[src/rtl/uart_tx_arbiter.sv]
// Round-robin, message-atomic arbiter sharing one uart_tx among N byte-stream requesters.
// Each accepted byte becomes a single registered tx_vld pulse, paced by tx_rdy and a holdoff window.
module uart_tx_arbiter #(
    parameter int unsigned N       = 4,
    parameter int unsigned HOLD    = 2,
    parameter int unsigned LOCK_TO = 32'd1_000_000
) (
    input  logic           clk,
    input  logic           rst,
    input  logic [N-1:0]   req_vld,
    input  logic [8*N-1:0] req_data,
    input  logic [N-1:0]   req_last,
    output logic [N-1:0]   req_rdy,
    output logic [7:0]     tx_d,
    output logic           tx_vld,
    input  logic           tx_rdy,
    output logic [N-1:0]   grant,
    output logic           busy,
    output logic           to_err
);

    localparam int unsigned IW = (N > 1) ? $clog2(N) : 1;
    localparam int unsigned HW = (HOLD > 0) ? $clog2(HOLD + 1) : 1;

    typedef enum logic [0:0] {StIdle, StLocked} state_e;

    state_e        state_q;
    logic [IW-1:0] owner_q;
    logic [IW-1:0] ptr_q;
    logic [N-1:0]  grant_q;
    logic          busy_q;
    logic          tx_vld_q;
    logic          to_err_q;
    logic [7:0]    tx_d_q;
    logic [HW-1:0] hold_q;
    logic [31:0]   to_cnt_q;

    logic          accept;
    logic          timeout;
    logic          sel_found;
    logic [IW-1:0] sel_idx;
    logic [31:0]   cand;

    // First requesting index after the round-robin pointer, wrapping modulo N.
    always_comb begin
        sel_found = 1'b0;
        sel_idx   = '0;
        cand      = '0;
        for (int unsigned k = 1; k <= N; k++) begin
            cand = (32'(ptr_q) + k) % N;
            if (!sel_found && req_vld[cand[IW-1:0]]) begin
                sel_found = 1'b1;
                sel_idx   = cand[IW-1:0];
            end
        end
    end

    always_comb begin
        accept  = (state_q == StLocked) && req_vld[owner_q] && tx_rdy
                  && (hold_q == '0) && !tx_vld_q;
        timeout = (LOCK_TO != 0) && (to_cnt_q + 32'd1 == LOCK_TO);
        req_rdy = '0;
        if (accept) req_rdy[owner_q] = 1'b1;
    end

    always_ff @(posedge clk or posedge rst) begin
        if (rst) begin
            state_q  <= StIdle;
            owner_q  <= '0;
            ptr_q    <= IW'(N - 1);
            grant_q  <= '0;
            busy_q   <= 1'b0;
            tx_d_q   <= 8'h00;
            tx_vld_q <= 1'b0;
            to_err_q <= 1'b0;
            hold_q   <= '0;
            to_cnt_q <= '0;
        end else begin
            tx_vld_q <= 1'b0;
            to_err_q <= 1'b0;
            if (hold_q != '0) hold_q <= hold_q - HW'(1);
            case (state_q)
                StIdle: begin
                    if (sel_found) begin
                        state_q  <= StLocked;
                        owner_q  <= sel_idx;
                        grant_q  <= N'(1) << sel_idx;
                        busy_q   <= 1'b1;
                        to_cnt_q <= '0;
                    end
                end
                StLocked: begin
                    if (accept) begin
                        tx_d_q   <= req_data[8*owner_q +: 8];
                        tx_vld_q <= 1'b1;
                        hold_q   <= HW'(HOLD);
                        to_cnt_q <= '0;
                    end else begin
                        to_cnt_q <= to_cnt_q + 32'd1;
                    end
                    // An accept in the timeout cycle keeps the lock alive.
                    if ((accept && req_last[owner_q]) || (!accept && timeout)) begin
                        state_q <= StIdle;
                        grant_q <= '0;
                        busy_q  <= 1'b0;
                        ptr_q   <= owner_q;
                    end
                    if (!accept && timeout) to_err_q <= 1'b1;
                end
                default: state_q <= StIdle;
            endcase
        end
    end

    assign tx_d   = tx_d_q;
    assign tx_vld = tx_vld_q;
    assign grant  = grant_q;
    assign busy   = busy_q;
    assign to_err = to_err_q;

endmodule

[config.mk]
export PLATFORM = asap7
export DESIGN_NAME = uart_tx_arbiter
export DESIGN_NICKNAME = d
export VERILOG_FILES = /design/src/rtl/uart_tx_arbiter.sv
export SDC_FILE = /design/constraint.sdc
export NUM_CORES = 1
export LEC_CHECK = 0
export ABC_AREA = 1
export BUFFER_PORTS_ARGS = -buffer_cell BUFx2_ASAP7_75t_R
export CAP_MARGIN = 20
export CORE_MARGIN = 2.5
export CORE_UTILIZATION = 45
export CORNER = WC
export DETAILED_ROUTE_END_ITERATION = 10
export PLACE_DENSITY = 0.77
export SLEW_MARGIN = 5
export SYNTH_ARGS = -nofsm -noshare
export SYNTH_HDL_FRONTEND = slang
export SYNTH_SLANG_ARGS = --single-unit
[constraint.sdc]
# times in ps, capacitances in fF
create_clock -name clk -period 830 [get_ports clk]
set_clock_uncertainty 5 [all_clocks]
set_input_delay 41.5 -clock clk [delete_from_list [all_inputs] [get_ports clk]]
set_output_delay 41.5 -clock clk [all_outputs]
set_load 1 [all_outputs]
## Yosys cells after proc, flatten, opt, wreduce, memory -nomap -nowiden

Cells that the tools add are included.

| storage, ports and cells | value |
|---|---|
| bits in registers | 54 |
| input port bits | 43 |
| output and inout port bits | 19 |
| logic and storage cells | 92 |

| cells by class | value |
|---|---|
| $add $sub $neg | 6 |
| order comparisons | 6 |
| equal/unequal tests | 3 |
| shifts and indexed selects | 2 |
| muxes and demuxes | 42 |
| bitwise operators | 1 |
| reductions and logical operators | 22 |

Operator list:

| kind | number |
|---|---|
| two-way mux 32 bit | 2 |
| one-hot mux 32 bit (2 select lines) | 1 |
| adder 32 x 1 -> 32 bit (second input constant) | 1 |
| == test 32 x 20 -> 1 bit (second input constant) | 1 |
| indexed part select 32 x 6 -> 8 bit | 1 |
| two-way mux 1 bit | 19 |
| < comparator 2 x 3 -> 1 bit (second input constant) | 5 |
| two-way mux 2 bit | 7 |
| binary-select mux 1 bit (select 2 bit) | 6 |
| two-way mux 4 bit | 3 |
| logical AND 1 bit | 10 |
| one-hot mux 4 bit (2 select lines) | 1 |
| AND reduction 2 bit | 4 |
| zero test 1 bit | 5 |
| adder 2 x 1 -> 2 bit (second input constant) | 2 |
| adder 2 bit (second input constant) | 2 |
| one-hot mux 1 bit (2 select lines) | 2 |
| << shifter 1 x 2 -> 4 bit (first input constant) | 1 |
| demux 1 bit (select 2 bit) | 1 |
| >= comparator 2 x 1 -> 1 bit (second input constant) | 1 |
| zero test 2 bit | 1 |
| inequality test 2 x 1 -> 1 bit (second input constant) | 1 |
| inequality test 2 bit (second input constant) | 1 |
| nonzero test 2 bit | 1 |
| 3 further kinds | 3 |

## Logic depth before layout (Yosys ltp)

Gate-level depths: netlist of run 1.

| logic depth | value |
|---|---|
| word-level depth | 16 |
| depth in mapped cells | 16 |
| depth with buffers taken out | 15 |

## Worst setup path after synthesis of run 1

OpenSTA, ideal clock, no wires.

| timing path | value |
|---|---|
| path type | register -> register |
| start | register to_cnt_q[1] |
| end | register grant_q[1], in the netlist grant[1] |
| setup time | 38.5 ps |
| arrival | 536.7 ps |
| required time | 786.5 ps |
| path slack | 249.9 ps |
| stages on the path, launching flop included | 14 |
| buffers on the path | 0 |
| clock period less this slack | 580.1 ps |
| cells stage by stage | DFFASRHQNx1 > NOR2x2 > NAND2x2 > NOR2x2 > NAND2x1 > OR2x4 > NAND2x1 > NAND2x1 > NOR2x1 > NAND2x1 > NOR2x1 > AOI21x1 > NAND2x2 > OAI21x1 |

| between the ends | value |
|---|---|
| word-level cells in the longest chain between the ends | 6 |

Ends and longest elaborated chain:

| what | line | text |
|---|---|---|
| from (decl) | 36 | `logic [31:0] to_cnt_q;` |
| from (signal assigned) | 99 | `to_cnt_q <= to_cnt_q + 32'd1;` |
| adder 32 x 1 -> 32 bit | 61 | `timeout = (LOCK_TO != 0) && (to_cnt_q + 32'd1 == LOCK_TO);` |
| == test 32 x 20 -> 1 bit | 61 |  |
| logical AND 1 bit | 102 | `if ((accept && req_last[owner_q]) \|\| (!accept && timeout)) begin` |
| logical OR 1 bit | 102 |  |
| inequality test 2 x 1 -> 1 bit (no source line) | - |  |
| AND reduction 2 bit (no source line) | - |  |
| to (signal assigned) | 87 | `grant_q <= N'(1) << sel_idx;` |
| to (decl) | 30 | `logic [N-1:0] grant_q;` |

Every way passes these cells.
A chain may end at the register's enable or synchronous reset.

## Worst setup path after layout of run 1

| timing path | value |
|---|---|
| start | register owner_q[1] |
| end | register to_cnt_q[29] |

| between the ends | value |
|---|---|
| word-level cells in the longest chain between the ends | 8 |

Ends and longest elaborated chain:

| what | line | text |
|---|---|---|
| from (decl) | 28 | `logic [IW-1:0] owner_q;` |
| from (signal assigned) | 86 | `owner_q <= sel_idx;` |
| binary-select mux 1 bit (select 2 bit) | 59 | `accept = (state_q == StLocked) && req_vld[owner_q] && tx_rdy` |
| two-way mux 1 bit (implied by the code) | 59 |  |
| logical AND 1 bit (2 in series) | 59 |  |
| logical AND 1 bit (2 in series) | 60 | `&& (hold_q == '0) && !tx_vld_q;` |
| two-way mux 32 bit | 93 | `if (accept) begin` |
| one-hot mux 32 bit (2 select lines) | 82 | `case (state_q)` |

Every way passes these cells. The select of a mux whose other input is x is not followed.

==> insert_results.sql, run 1 <==
INSERT INTO impl_metrics (metric_group, metric, value, unit) VALUES
('worst_setup_path', 'r2r-start', 'owner_q[1]', ''),
('drt', 'final_antenna_net_count', '0', ''),
('cells_and_area', 'post_route_cells_drive_above_1_share', '0.2234', ''),
('drt', 'vias_per_cell', '6.301', ''),
('sta', 'final.min_clock_period', '670.7', 'ps'),
('cells_and_area', 'fillers', '662', ''),
('synthesis', 'ys_flop_type', 'DFFASRHQNx1_ASAP7_75t_R', ''),
('global_routing', 'grt_use_total', '0.05595', ''),
('worst_setup_path', 'worst_setup_path_end_kind', 'flop', ''),
('power', 'powerDensity', '3236', 'nW/µm²'),
('clocking', 'cts.reportedPaths.clkPinSlew', '46', 'ps'),
('worst_setup_path', 'r2r.worst_path.cells', '8', ''),
('drt', 'firstDrtPassIters', '4', ''),
('global_routing', 'global_route_wire_length_before_repair', '1964', 'µm'),
('placed_design', 'place_ws', '164.7', 'ps'),
('floorplan', 'boundaryPins', '62', ''),
('cells_and_area', 'post_layout_nonfiller_instances', '655', ''),
('synthesis', 'netlist_top_cells_area', 'DFFASRHQNx1_ASAP7_75t_R 35%, NAND2x1_ASAP7_75t_R 12%, NOR2x1_ASAP7_75t_R 11%', ''),
('global_routing', 'grt_pass1_vias', '4005', ''),
('clocking', 'clock_tree.root_cell', 'BUFx4_ASAP7_75t_R', ''),
('synthesis', 'syn_area', '59.17', 'µm²'),
('run_status', 'run_status', 'completed', ''),
('power', 'static-leakage-power', '637.4', 'nW'),
('drt', 'wire_per_inst', '1.884', 'µm'),
('worst_setup_path', 'crit_path_start_kind', 'flop', ''),
('worst_hold_path', 'hp-class', 'primary input to asynchronous set/reset pin', ''),
('sta', 'relSlewSlack', '0.2082', ''),
('synthesis', 'syn_area_per_cell', '0.1243', 'µm²'),
('global_routing', 'overflow', '0', ''),
('run', 'cap_viol_max_count', '0', ''),
('clocking', 'numClockSinks', '54', ''),
('sta', 'final-max-slew-violation-count', '0', ''),
('floorplan', 'placement_rows', '41', ''),
('sta', 'final_hold_viol_count', '0', ''),
('synthesis', 'synth_most_common_cell', 'NAND2x1_ASAP7_75t_R', ''),
('placed_design', 'dp_hpwl', '1017', 'µm'),
('placed_design', 'routabilityCongestion', '0.5724', ''),
('power', 'peak_supply_drop', '1041', 'µV'),
('clocking', 'clkLatencyLatePin', '87', 'ps'),
('sta', 'grt_setup_unrepaired', 'false', ''),
('synthesis', 'post-synth-top-area-fraction', '0.3460', ''),
('worst_setup_path', 'critical_path_start', 'owner_q[1]', ''),
('floorplan', 'dieArea', '271.1', 'µm²'),
('clocking', 'clock_tree_from_tritoncts', 'done', ''),
('worst_setup_path', 'kind_of_critical_path', 'flop to flop', ''),
('floorplan', 'die_height', '16.47', 'µm'),
('drt', 'iter_0_drt_violations', '121', ''),
('worst_setup_path', 'worstReg2RegEnd', 'to_cnt_q[29]', ''),
('floorplan', 'placeableCoreArea', '126.1', 'µm²'),
('placed_design', 'post-place-cells', '646', ''),
('sta', 'timing.final.crit_share', '0.8081', ''),
('worst_setup_path', 'rrSetupSlack', '159', 'ps'),
('cells_and_area', 'area_growth_syn_to_layout', '13.55', '%'),
('synthesis', 'synth_cell_type_count', '31', ''),
('worst_setup_path', 'data_arrival_time_of_the_critical_path', '716', 'ps'),
('sta', 'worst-slew-pin-transition', '253.4', 'ps'),
('floorplan', 'die_width', '16.47', 'µm'),
('drt', 'dr_drc_count', '0', ''),
('drt', 'routed-via-count', '4127', ''),
('cells_and_area', 'fin_nets', '615', ''),
('drt', 'wirelength', '1234', 'µm'),
('synthesis', 'ys_ff_latch', '54', ''),
('synthesis', 'synth.cells.most_frequent', '81 x NAND2x1_ASAP7_75t_R, 74 x NOR2x1_ASAP7_75t_R, 72 x INVx1_ASAP7_75t_R', ''),
('cells_and_area', 'insertedDiodeCount', '0', ''),
('synthesis', 'synthDominantAreaCellType', 'DFFASRHQNx1_ASAP7_75t_R', ''),
('worst_setup_path', 'critPathCapture', 'to_cnt_q[29]', ''),
('synthesis', 'async_flop_share', '1.000', ''),
('sta', 'maxClockFrequency', '1491', 'MHz'),
('synthesis', 'postSynthCellCount', '476', ''),
('floorplan', 'initial_core_util', '0.4691', ''),
('sta', 'setup_viol_count_final', '0', '');
## metrics by stage
step	hold WS [ps]	area [µm²]	util
CTS	5.101	67.11	0.5321
finish	6.181	67.18	0.5327
detailed placement	78.16	66.37	0.5262
global placement	77.42	66.37	0.5262
floorplan	73.80	61.48	-
global route	1.554	67.18	0.5327
## state kept, by name, indices dropped and copies added (netlist names)
name      cells
to_cnt_q     32
tx_d          8
grant         4
hold_q        2
owner_q       2
ptr_q         2
busy          1
state_q       1
to_err        1
tx_vld        1
## cells by family (layout without fill, tap and decap cells)
group	Yosys count	count (layout)	synth area share
XOR/XNOR	10	10	0.02711
other	1	54	0.0007393
buffers and inverters	102	146	0.09142
AO/OA/AOI/OAI	101	101	0.2114
flip-flops	54	54	0.3460
AND/OR/NAND/NOR	208	208	0.3233
## metal layers
| layer | vias to the layer above | GRT usage | wire length (µm) |
|---|---|---|---|
| M7 | - | 0 | 0 |
| M4 | 19 | 0.04833 | 217 |
| M1 | 1656 | - | - |
| M3 | 214 | 0.1121 | 588 |
| M5 | 0 | 0.006355 | 11 |
| M6 | 0 | 0 | 0 |
| M2 | 2238 | 0.1072 | 416 |
## report_power, final
part           leakage (nW)  switching [mW]  internal (mW)
sequential              107          0.0142         0.0613
clock                  11.7          0.0193         0.0104
combinational           519          0.0628         0.0488
## cell usage in the layout, fill, tap and decap left out, types with 4 or more instances in the layout
cell type                instances
AOI21x1_ASAP7_75t_R              6
OR2x2_ASAP7_75t_R                7
AO32x1_ASAP7_75t_R              16
NOR2x1_ASAP7_75t_R              74
DFFASRHQNx1_ASAP7_75t_R         54
AO21x1_ASAP7_75t_R              15
AND2x2_ASAP7_75t_R              23
BUFx2_ASAP7_75t_R               67
OAI21x1_ASAP7_75t_R             26
AND3x1_ASAP7_75t_R               6
AO22x1_ASAP7_75t_R               9
AO221x1_ASAP7_75t_R              9
XOR2x2_ASAP7_75t_R               7
NAND2x2_ASAP7_75t_R              5
TIEHIx1_ASAP7_75t_R             54
NAND2x1_ASAP7_75t_R             81
INVx1_ASAP7_75t_R               71
NAND3x1_ASAP7_75t_R              4
OAI22x1_ASAP7_75t_R             13
BUFx4_ASAP7_75t_R                5
## layout make-up
type,instances,area (µm²),share of cell area
Sequential cell,54,20.47,0.3047
Tap cell,82,2.391,0.03559
Multi-Input combinational cell,319,33.24,0.4948
Timing Repair Buffer,66,4.811,0.07161
Clock buffer,6,0.5832,0.008681
Inverter,72,3.164,0.04709
Tie cell,54,2.362,0.03516
Clock inverter,2,0.1604,0.002387
## worst max-delay path: stages (launching register included)
cell	delay (ps)
DFFASRHQNx1_ASAP7_75t_R	137
INVx1_ASAP7_75t_R	39
NOR2x1_ASAP7_75t_R	52
NAND2x1_ASAP7_75t_R	35
NAND2x1_ASAP7_75t_R	19
OAI21x1_ASAP7_75t_R	76
AND2x2_ASAP7_75t_R	97
INVx1_ASAP7_75t_R	118
OAI22x1_ASAP7_75t_R	48
## how the worst min path moves through the flow
| stage | end | start | depth (start not counted) |
|---|---|---|---|
| detailed placement | grant[3] | grant[3] | 1 |
| CTS | tx_d[1] | req_data[17] | 3 |
| global route | tx_d[3] | req_data[3] | 3 |
| finish | busy | rst | 2 |
| floorplan | grant[1] | grant[1] | 1 |
| global placement | grant[1] | grant[1] | 1 |
## what timing repair did
item                                   4_1_cts  5_1_grt
setup buffers                                0        0
endpoints found under the hold margin        0        1
hold buffers                                 0        1
setup endpoints to repair                    0        0
Note: power is estimated with default switching activity, not from simulation.
==> inputs of run 2 (changes only) <==
- ABC_AREA: 1 -> 0
- PLACE_DENSITY: 0.77 -> 0.8
- clock period: 830 -> 580 ps (I/O delays scaled with it)
==> insert_results.sql, run 2 <==
INSERT INTO impl_metrics (metric_group, metric, value, unit) VALUES
('drt', 'iter_0_drt_violations', '111', ''),
('placed_design', 'post-place-cells', '644', ''),
('drt', 'wirelength', '1195', 'µm'),
('worst_hold_path', 'hp-class', 'primary input to flop', ''),
('floorplan', 'dieArea', '251.3', 'µm²'),
('floorplan', 'placeableCoreArea', '113.7', 'µm²'),
('sta', 'final.min_clock_period', '604.5', 'ps'),
('cells_and_area', 'fillers', '568', ''),
('drt', 'firstDrtPassIters', '4', ''),
('synthesis', 'netlist_top_cells_area', 'DFFASRHQNx1_ASAP7_75t_R 39%, INVx1_ASAP7_75t_R 5.7%, OAI21x1_ASAP7_75t_R 5.3%', ''),
('cells_and_area', 'post_layout_nonfiller_instances', '660', ''),
('sta', 'timing.final.crit_share', '1.042', ''),
('global_routing', 'grt_use_total', '0.05726', ''),
('synthesis', 'synth_most_common_cell', 'INVx1_ASAP7_75t_R', ''),
('floorplan', 'die_height', '15.85', 'µm'),
('worst_setup_path', 'max_stage_delay', '100', 'ps'),
('sta', 'maxClockFrequency', '1654', 'MHz'),
('worst_setup_path', 'crit_slowest_cell', 'DFFASRHQNx1_ASAP7_75t_R', ''),
('power', 'share_seq_of_total_power', '0.304', ''),
('placed_design', 'dpl_cell_area', '65.03', 'µm²'),
('synthesis', 'yosysWarnings', '1', ''),
('placed_design', 'dp_hpwl', '969.8', 'µm'),
('worst_setup_path', 'crit_path_start_kind', 'flop', ''),
('cells_and_area', 'post-route-util', '0.5868', ''),
('worst_setup_path', 'r2r-start', 'to_cnt_q[7]', ''),
('worst_setup_path', 'critical_path_cell_list', 'OR4x1 > OR3x1 > BUFx3 > OR3x1 > AO22x1 > OR4x1 > OR4x2 > BUFx3 > AOI21x1 > AOI21x1', ''),
('clocking', 'clkLatencyLatePin', '88', 'ps'),
('power', 'intPower', '0.2073', 'mW'),
('worst_hold_path', 'hold_path_end', 'tx_d[4]', ''),
('synthesis', 'synth.cells.most_frequent', '69 x INVx1_ASAP7_75t_R, 54 x DFFASRHQNx1_ASAP7_75t_R, 30 x NAND2x1_ASAP7_75t_R', ''),
('clocking', 'tritoncts.num_buffers', '5', ''),
('floorplan', 'boundaryPins', '62', ''),
('cells_and_area', 'postLayoutCellArea', '66.73', 'µm²'),
('power', 'share_comb_of_total_power', '0.570', ''),
('global_routing', 'overflow', '0', ''),
('clocking', 'cts.reportedPaths.clkPinSlew', '48', 'ps'),
('worst_setup_path', 'worst-path-buf-inv', '2', ''),
('clocking', 'numClockSinks', '54', ''),
('drt', 'dr_drc_count', '0', ''),
('clocking', 'clk_path_buf_depth', '2', ''),
('clocking', 'clock_tree_from_tritoncts', 'done', ''),
('sta', 'grt_setup_unrepaired', 'true', ''),
('worst_setup_path', 'worst_setup_path_end_kind', 'flop', ''),
('clocking', 'ctsHtreeMaxLevel', '2', ''),
('cells_and_area', 'post_route_cells_drive_above_1_share', '0.3763', ''),
('drt', 'vias_per_cell', '6.642', ''),
('floorplan', 'placement_rows', '39', ''),
('worst_setup_path', 'r2r.worst_path.cells', '10', ''),
('worst_hold_path', 'timing.hold.worst_path_depth', '5', ''),
('power', 'power_frac_clock', '0.127', ''),
('sta', 'fin_worst_setup_slack', '-24.47', 'ps'),
('drt', 'wire_per_inst', '1.811', 'µm'),
('run_status', 'run_status', 'finished, violations left', ''),
('synthesis', 'syn_area', '53.01', 'µm²'),
('synthesis', 'ys_ff_latch', '54', ''),
('power', 'powerDensity', '5314', 'nW/µm²'),
('cells_and_area', 'area_of_the_multi_input_gates', '26.84', 'µm²'),
('drt', 'routed-via-count', '4384', ''),
('floorplan', 'die_width', '15.85', 'µm'),
('global_routing', 'grt_start_max_net_pins', '41', ''),
('placed_design', 'routabilityCongestion', '0.5512', ''),
('cells_and_area', 'largest-register', 'to_cnt_q', ''),
('synthesis', 'post-synth-top-area-fraction', '0.3861', ''),
('synthesis', 'async_flop_share', '1.000', ''),
('worst_setup_path', 'data_arrival_time_of_the_critical_path', '684', 'ps'),
('sta', 'tns_setup', '-148.8', 'ps'),
('power', 'switching_share', '0.4134', ''),
('worst_setup_path', 'cp_top_family', 'simple AND/OR/NAND/NOR gates', ''),
('synthesis', 'syn_area_per_cell', '0.1277', 'µm²'),
('cells_and_area', 'largest_reg_flops', '32', ''),
('cells_and_area', 'fin_nets', '624', ''),
('worst_setup_path', 'rrSetupSlack', '-24', 'ps'),
('floorplan', 'initial_core_util', '0.4662', ''),
('sta', 'worst-slew-pin-transition', '200.3', 'ps'),
('worst_setup_path', 'worstReg2RegEnd', 'ptr_q[0]', ''),
('global_routing', 'grt_pass1_vias', '3932', ''),
('cells_and_area', 'layout_common_cells', '129 x BUFx2_ASAP7_75t_R, 68 x INVx1_ASAP7_75t_R, 54 x DFFASRHQNx1_ASAP7_75t_R, 54 x TIEHIx1_ASAP7_75t_R, 30 x NAND2x1_ASAP7_75t_R', ''),
('power', 'static-leakage-power', '726.9', 'nW'),
('synthesis', 'ys_flop_type', 'DFFASRHQNx1_ASAP7_75t_R', ''),
('synthesis', 'synth_cell_type_count', '32', ''),
('power', 'peak_supply_drop', '2588', 'µV'),
('cells_and_area', 'register_area', '20.47', 'µm²'),
('sta', 'setup_viol_count_final', '8', ''),
('global_routing', 'global_route_wire_length_before_repair', '1913', 'µm'),
('drt', 'final_antenna_net_count', '0', ''),
('worst_setup_path', 'kind_of_critical_path', 'flop to flop', ''),
('worst_hold_path', 'min-delay-start', 'req_data[28]', ''),
('sta', 'final_hold_viol_count', '0', ''),
('run_status', 'violated_checks', 'negative setup slack', ''),
('synthesis', 'synth.yosys.seq_area_share', '0.3861', ''),
('synthesis', 'synthDominantAreaCellType', 'DFFASRHQNx1_ASAP7_75t_R', ''),
('synthesis', 'postSynthCellCount', '415', ''),
('power', 'net-switching-power', '0.1466', 'mW'),
('clocking', 'clock_tree.root_cell', 'BUFx4_ASAP7_75t_R', ''),
('placed_design', 'count_of_buffers_from_port_buffering', '61', ''),
('sta', 'final-max-slew-violation-count', '0', ''),
('worst_setup_path', 'cp.required', '659', 'ps'),
('sta', 'relSlewSlack', '0.3740', ''),
('cells_and_area', 'layout_commonest_cell', 'BUFx2_ASAP7_75t_R', ''),
('run', 'cap_viol_max_count', '0', ''),
('worst_setup_path', 'worstPathMaxFanout', '7', ''),
('cells_and_area', 'area_growth_syn_to_layout', '25.88', '%'),
('cells_and_area', 'insertedDiodeCount', '0', '');
## run 2: worst max-delay path by stage
stage,from,end,slack (ps),depth (start not counted)
final,to_cnt_q[7],ptr_q[0],-24,10
after global routing,to_cnt_q[0],ptr_q[0],-34,10
after CTS,to_cnt_q[7],ptr_q[0],-21,10
after detailed placement,to_cnt_q[10],ptr_q[0],-40,10
after global placement,to_cnt_q[10],ptr_q[1],-24,10
after floorplan,to_cnt_q[0],grant[1],-93,12
## run 2: tightest hold or removal path, stage by stage
cell	delay (ps)
BUFx2_ASAP7_75t_R	23
INVx1_ASAP7_75t_R	9
OA211x2_ASAP7_75t_R	34
OR3x1_ASAP7_75t_R	24
OAI21x1_ASAP7_75t_R	11
## run 2: stage by stage
step	power (mW)	setup WS (ps)	hold WS, ps
floorplan	0.2673	-93.27	73.29
global placement	0.3047	-24.31	64.38
detailed placement	0.3091	-39.95	65.65
CTS	0.3532	-20.95	6.575
global route	0.3704	-34.34	8.033
finish	0.3546	-24.47	7.917
## run 2: power groups by stage
| stage | clock (mW) | sequential [mW] | combinational (mW) |
|---|---|---|---|
| after floorplan | 0 | 0.111 | 0.156 |
| after global placement | 0 | 0.109 | 0.195 |
| after detailed placement | 0 | 0.110 | 0.199 |
| after CTS | 0.0454 | 0.108 | 0.200 |
| after global routing | 0.0482 | 0.109 | 0.213 |
| final | 0.0449 | 0.108 | 0.202 |
## run 2: area by class of cell
cell class,instances,area share
well taps,78,0.03408
tie cells,54,0.03539
clock inverters,3,0.007428
repair buffers,141,0.1610
clock buffers,5,0.007647
multi-input cells,256,0.4022
inverters,69,0.04544
flip-flops and latches,54,0.3068
## run 2: logic make-up after synthesis
logic type,count (synthesis),share of synthesized area
AO/OA/AOI/OAI,123,0.2602
AND/OR/NAND/NOR,125,0.2206
other,1,0.0008251
XOR/XNOR,8,0.02420
flip-flops,54,0.3861
buffers and inverters,104,0.1081
## run 2: routing by layer
metal	vias to the layer above	global-route usage	wire, µm
M7	-	0	0
M6	0	0	0
M5	0	0.009320	16
M4	20	0.04752	230
M3	330	0.1123	567
M2	2340	0.1116	380
M1	1694	-	-
## run 2: timing repair
item / CTS / global route
endpoints found under the hold margin: 19 / 0
endpoints found under the setup margin: 12 / 12
pin swaps: 7 / 0
hold buffers: 2 / 0
gates resized for setup: 4 / 2
setup buffers: 3 / 3
==> inputs of run 3 (changes only) <==
- CORE_ASPECT_RATIO: unset -> 1.75
- CORE_MARGIN: 2.5 -> unset
- PLACE_DENSITY: 0.8 -> 0.78
- clock period: 580 -> 610 ps (I/O delays scaled with it)
==> insert_results.sql, run 3 (same netlist as run 2, synthesis figures left out) <==
INSERT INTO impl_metrics (metric_group, metric, value, unit) VALUES
('worst_setup_path', 'worstPathMaxFanout', '8', ''),
('cells_and_area', 'insertedDiodeCount', '0', ''),
('global_routing', 'grt_start_max_net_pins', '40', ''),
('worst_setup_path', 'worst_setup_path_end_kind', 'flop', ''),
('sta', 'setup_viol_count_final', '0', ''),
('placed_design', 'count_of_buffers_from_port_buffering', '61', ''),
('clocking', 'cts.reportedPaths.clkPinSlew', '46', 'ps'),
('worst_setup_path', 'cp.required', '688', 'ps'),
('floorplan', 'placeableCoreArea', '114.5', 'µm²'),
('global_routing', 'overflow', '0', ''),
('drt', 'firstDrtPassIters', '4', ''),
('power', 'static-leakage-power', '691.2', 'nW'),
('worst_setup_path', 'critical_path_start', 'to_cnt_q[3]', ''),
('global_routing', 'global_route_wire_length_before_repair', '1790', 'µm'),
('cells_and_area', 'area_of_the_multi_input_gates', '26.84', 'µm²'),
('sta', 'grt_setup_unrepaired', 'true', ''),
('drt', 'vias_per_cell', '6.230', ''),
('clocking', 'clk_path_buf_depth', '2', ''),
('placed_design', 'dp_hpwl', '861.4', 'µm'),
('cells_and_area', 'largest_reg_flops', '32', ''),
('floorplan', 'boundaryPins', '62', ''),
('cells_and_area', 'fin_nets', '607', ''),
('clocking', 'ctsHtreeMaxLevel', '2', ''),
('sta', 'worst-slew-pin-transition', '203.3', 'ps'),
('worst_setup_path', 'critPathCapture', 'grant[2]', ''),
('worst_setup_path', 'crit_path_start_kind', 'flop', ''),
('worst_setup_path', 'worstReg2RegEnd', 'grant[2]', ''),
('sta', 'final-max-slew-violation-count', '0', ''),
('cells_and_area', 'post_route_cells_drive_above_1_share', '0.3575', ''),
('worst_setup_path', 'data_arrival_time_of_the_critical_path', '676', 'ps'),
('power', 'total_power', '0.3344', 'mW'),
('clocking', 'clock_tree_from_tritoncts', 'done', ''),
('floorplan', 'die_height', '16.36', 'µm'),
('clocking', 'numClockSinks', '54', ''),
('worst_setup_path', 'r2r.worst_path.cells', '9', ''),
('placed_design', 'post-place-cells', '651', ''),
('cells_and_area', 'largest-register', 'to_cnt_q', ''),
('cells_and_area', 'area_growth_syn_to_layout', '24.39', '%'),
('sta', 'maxClockFrequency', '1673', 'MHz'),
('worst_hold_path', 'hp-class', 'primary input to flop', ''),
('run', 'cap_viol_max_count', '0', ''),
('cells_and_area', 'register_area', '20.47', 'µm²'),
('floorplan', 'placement_rows', '52', ''),
('cells_and_area', 'post_layout_nonfiller_instances', '669', ''),
('placed_design', 'routabilityCongestion', '0.5925', ''),
('floorplan', 'dieArea', '166.9', 'µm²'),
('power', 'peak_supply_drop', '1692', 'µV'),
('worst_setup_path', 'r2r-start', 'to_cnt_q[3]', ''),
('sta', 'whs', '11.85', 'ps'),
('sta', 'final_hold_viol_count', '0', ''),
('sta', 'timing.final.crit_share', '0.9801', ''),
('worst_setup_path', 'kind_of_critical_path', 'flop to flop', ''),
('floorplan', 'initial_core_util', '0.4631', ''),
('drt', 'final_antenna_net_count', '0', ''),
('power', 'powerDensity', '5070', 'nW/µm²'),
('drt', 'routed-via-count', '4168', ''),
('cells_and_area', 'layout_common_cells', '119 x BUFx2_ASAP7_75t_R, 68 x INVx1_ASAP7_75t_R, 54 x DFFASRHQNx1_ASAP7_75t_R, 54 x TIEHIx1_ASAP7_75t_R, 30 x NAND2x1_ASAP7_75t_R', ''),
('cells_and_area', 'fillers', '611', ''),
('run_status', 'run_status', 'completed', ''),
('cells_and_area', 'layout_commonest_cell', 'BUFx2_ASAP7_75t_R', ''),
('drt', 'wirelength', '1086', 'µm'),
('global_routing', 'grt_use_total', '0.08266', ''),
('drt', 'dr_drc_count', '0', ''),
('global_routing', 'grt_pass1_vias', '4146', ''),
('sta', 'tns_setup', '0', 'ps'),
('clocking', 'clkLatencyLatePin', '87', 'ps'),
('cells_and_area', 'post-route-util', '0.5760', ''),
('drt', 'iter_0_drt_violations', '92', ''),
('sta', 'final.min_clock_period', '597.8', 'ps'),
('sta', 'relSlewSlack', '0.3648', ''),
('floorplan', 'die_width', '10.20', 'µm'),
('clocking', 'clock_tree.root_cell', 'BUFx4_ASAP7_75t_R', ''),
('worst_setup_path', 'rrSetupSlack', '12', 'ps'),
('clocking', 'tritoncts.num_buffers', '5', ''),
('drt', 'wire_per_inst', '1.623', 'µm');
[run 3: power breakdown]
group / switching [mW] / internal [mW]
Combinational: 0.0964 / 0.0906
Clock: 0.0268 / 0.0186
Sequential: 0.0122 / 0.0890
Total: 0.135 / 0.198
[run 3: per-layer routing]
layer / wire [µm] / up-vias / GRT usage
M5: 41 / 0 / 0.02725
M6: 0 / 0 / 0
M2: 325 / 2261 / 0.1418
M3: 623 / 210 / 0.1987
M1: - / 1660 / -
M4: 95 / 37 / 0.02926
M7: 0 / - / 0
[run 3: cell type report]
class | count | share of cell area
Inverter | 69 | 0.04599
Clock buffer | 6 | 0.01083
Clock inverter | 2 | 0.002874
Tie cell | 54 | 0.03582
Tap cell | 104 | 0.04599
Timing Repair Buffer | 124 | 0.1411
Multi-Input combinational cell | 256 | 0.4070
Sequential cell | 54 | 0.3104
[run 3: critical path, cell delays in order (launching register included)]
cell and delay [ps]:
DFFASRHQNx1_ASAP7_75t_R 104, OR4x1_ASAP7_75t_R 63, OR3x1_ASAP7_75t_R 62, BUFx6f_ASAP7_75t_R 39
OR4x1_ASAP7_75t_R 53, AO22x1_ASAP7_75t_R 40, AO221x1_ASAP7_75t_R 46, OR4x2_ASAP7_75t_R 89
BUFx2_ASAP7_75t_R 42, AO32x1_ASAP7_75t_R 48
[run 3: worst min-delay path by stage]
| stage | slack (ps) | cells after the start | from | end |
|---|---|---|---|---|
| after floorplan | 74 | 1 | tx_d[0] | tx_d[0] |
| after global placement | 70 | 2 | rst | to_cnt_q[4] |
| after detailed placement | 71 | 2 | rst | to_cnt_q[4] |
| after CTS | 9 | 5 | req_data[28] | tx_d[4] |
| after global routing | 8 | 5 | req_data[26] | tx_d[2] |
| final | 12 | 5 | req_data[28] | tx_d[4] |
[run 3: what timing repair did]
action / 4_1_cts / 5_1_grt
endpoints found under the setup margin: 5 / 6
endpoints found under the hold margin: 21 / 0
hold buffers: 2 / 0
setup buffers: 1 / 6
cloned: 0 / 1
gates resized for setup: 5 / 2
pin swaps: 0 / 2
[run 3: metrics by stage]
step	cell area, µm²	setup slack [ps]
after floorplan	55.46	-63.27
after global routing	65.95	-2.703
after global placement	64.14	10.21
after CTS	65.33	9.129
after detailed placement	64.14	5.657
final	65.95	12.17
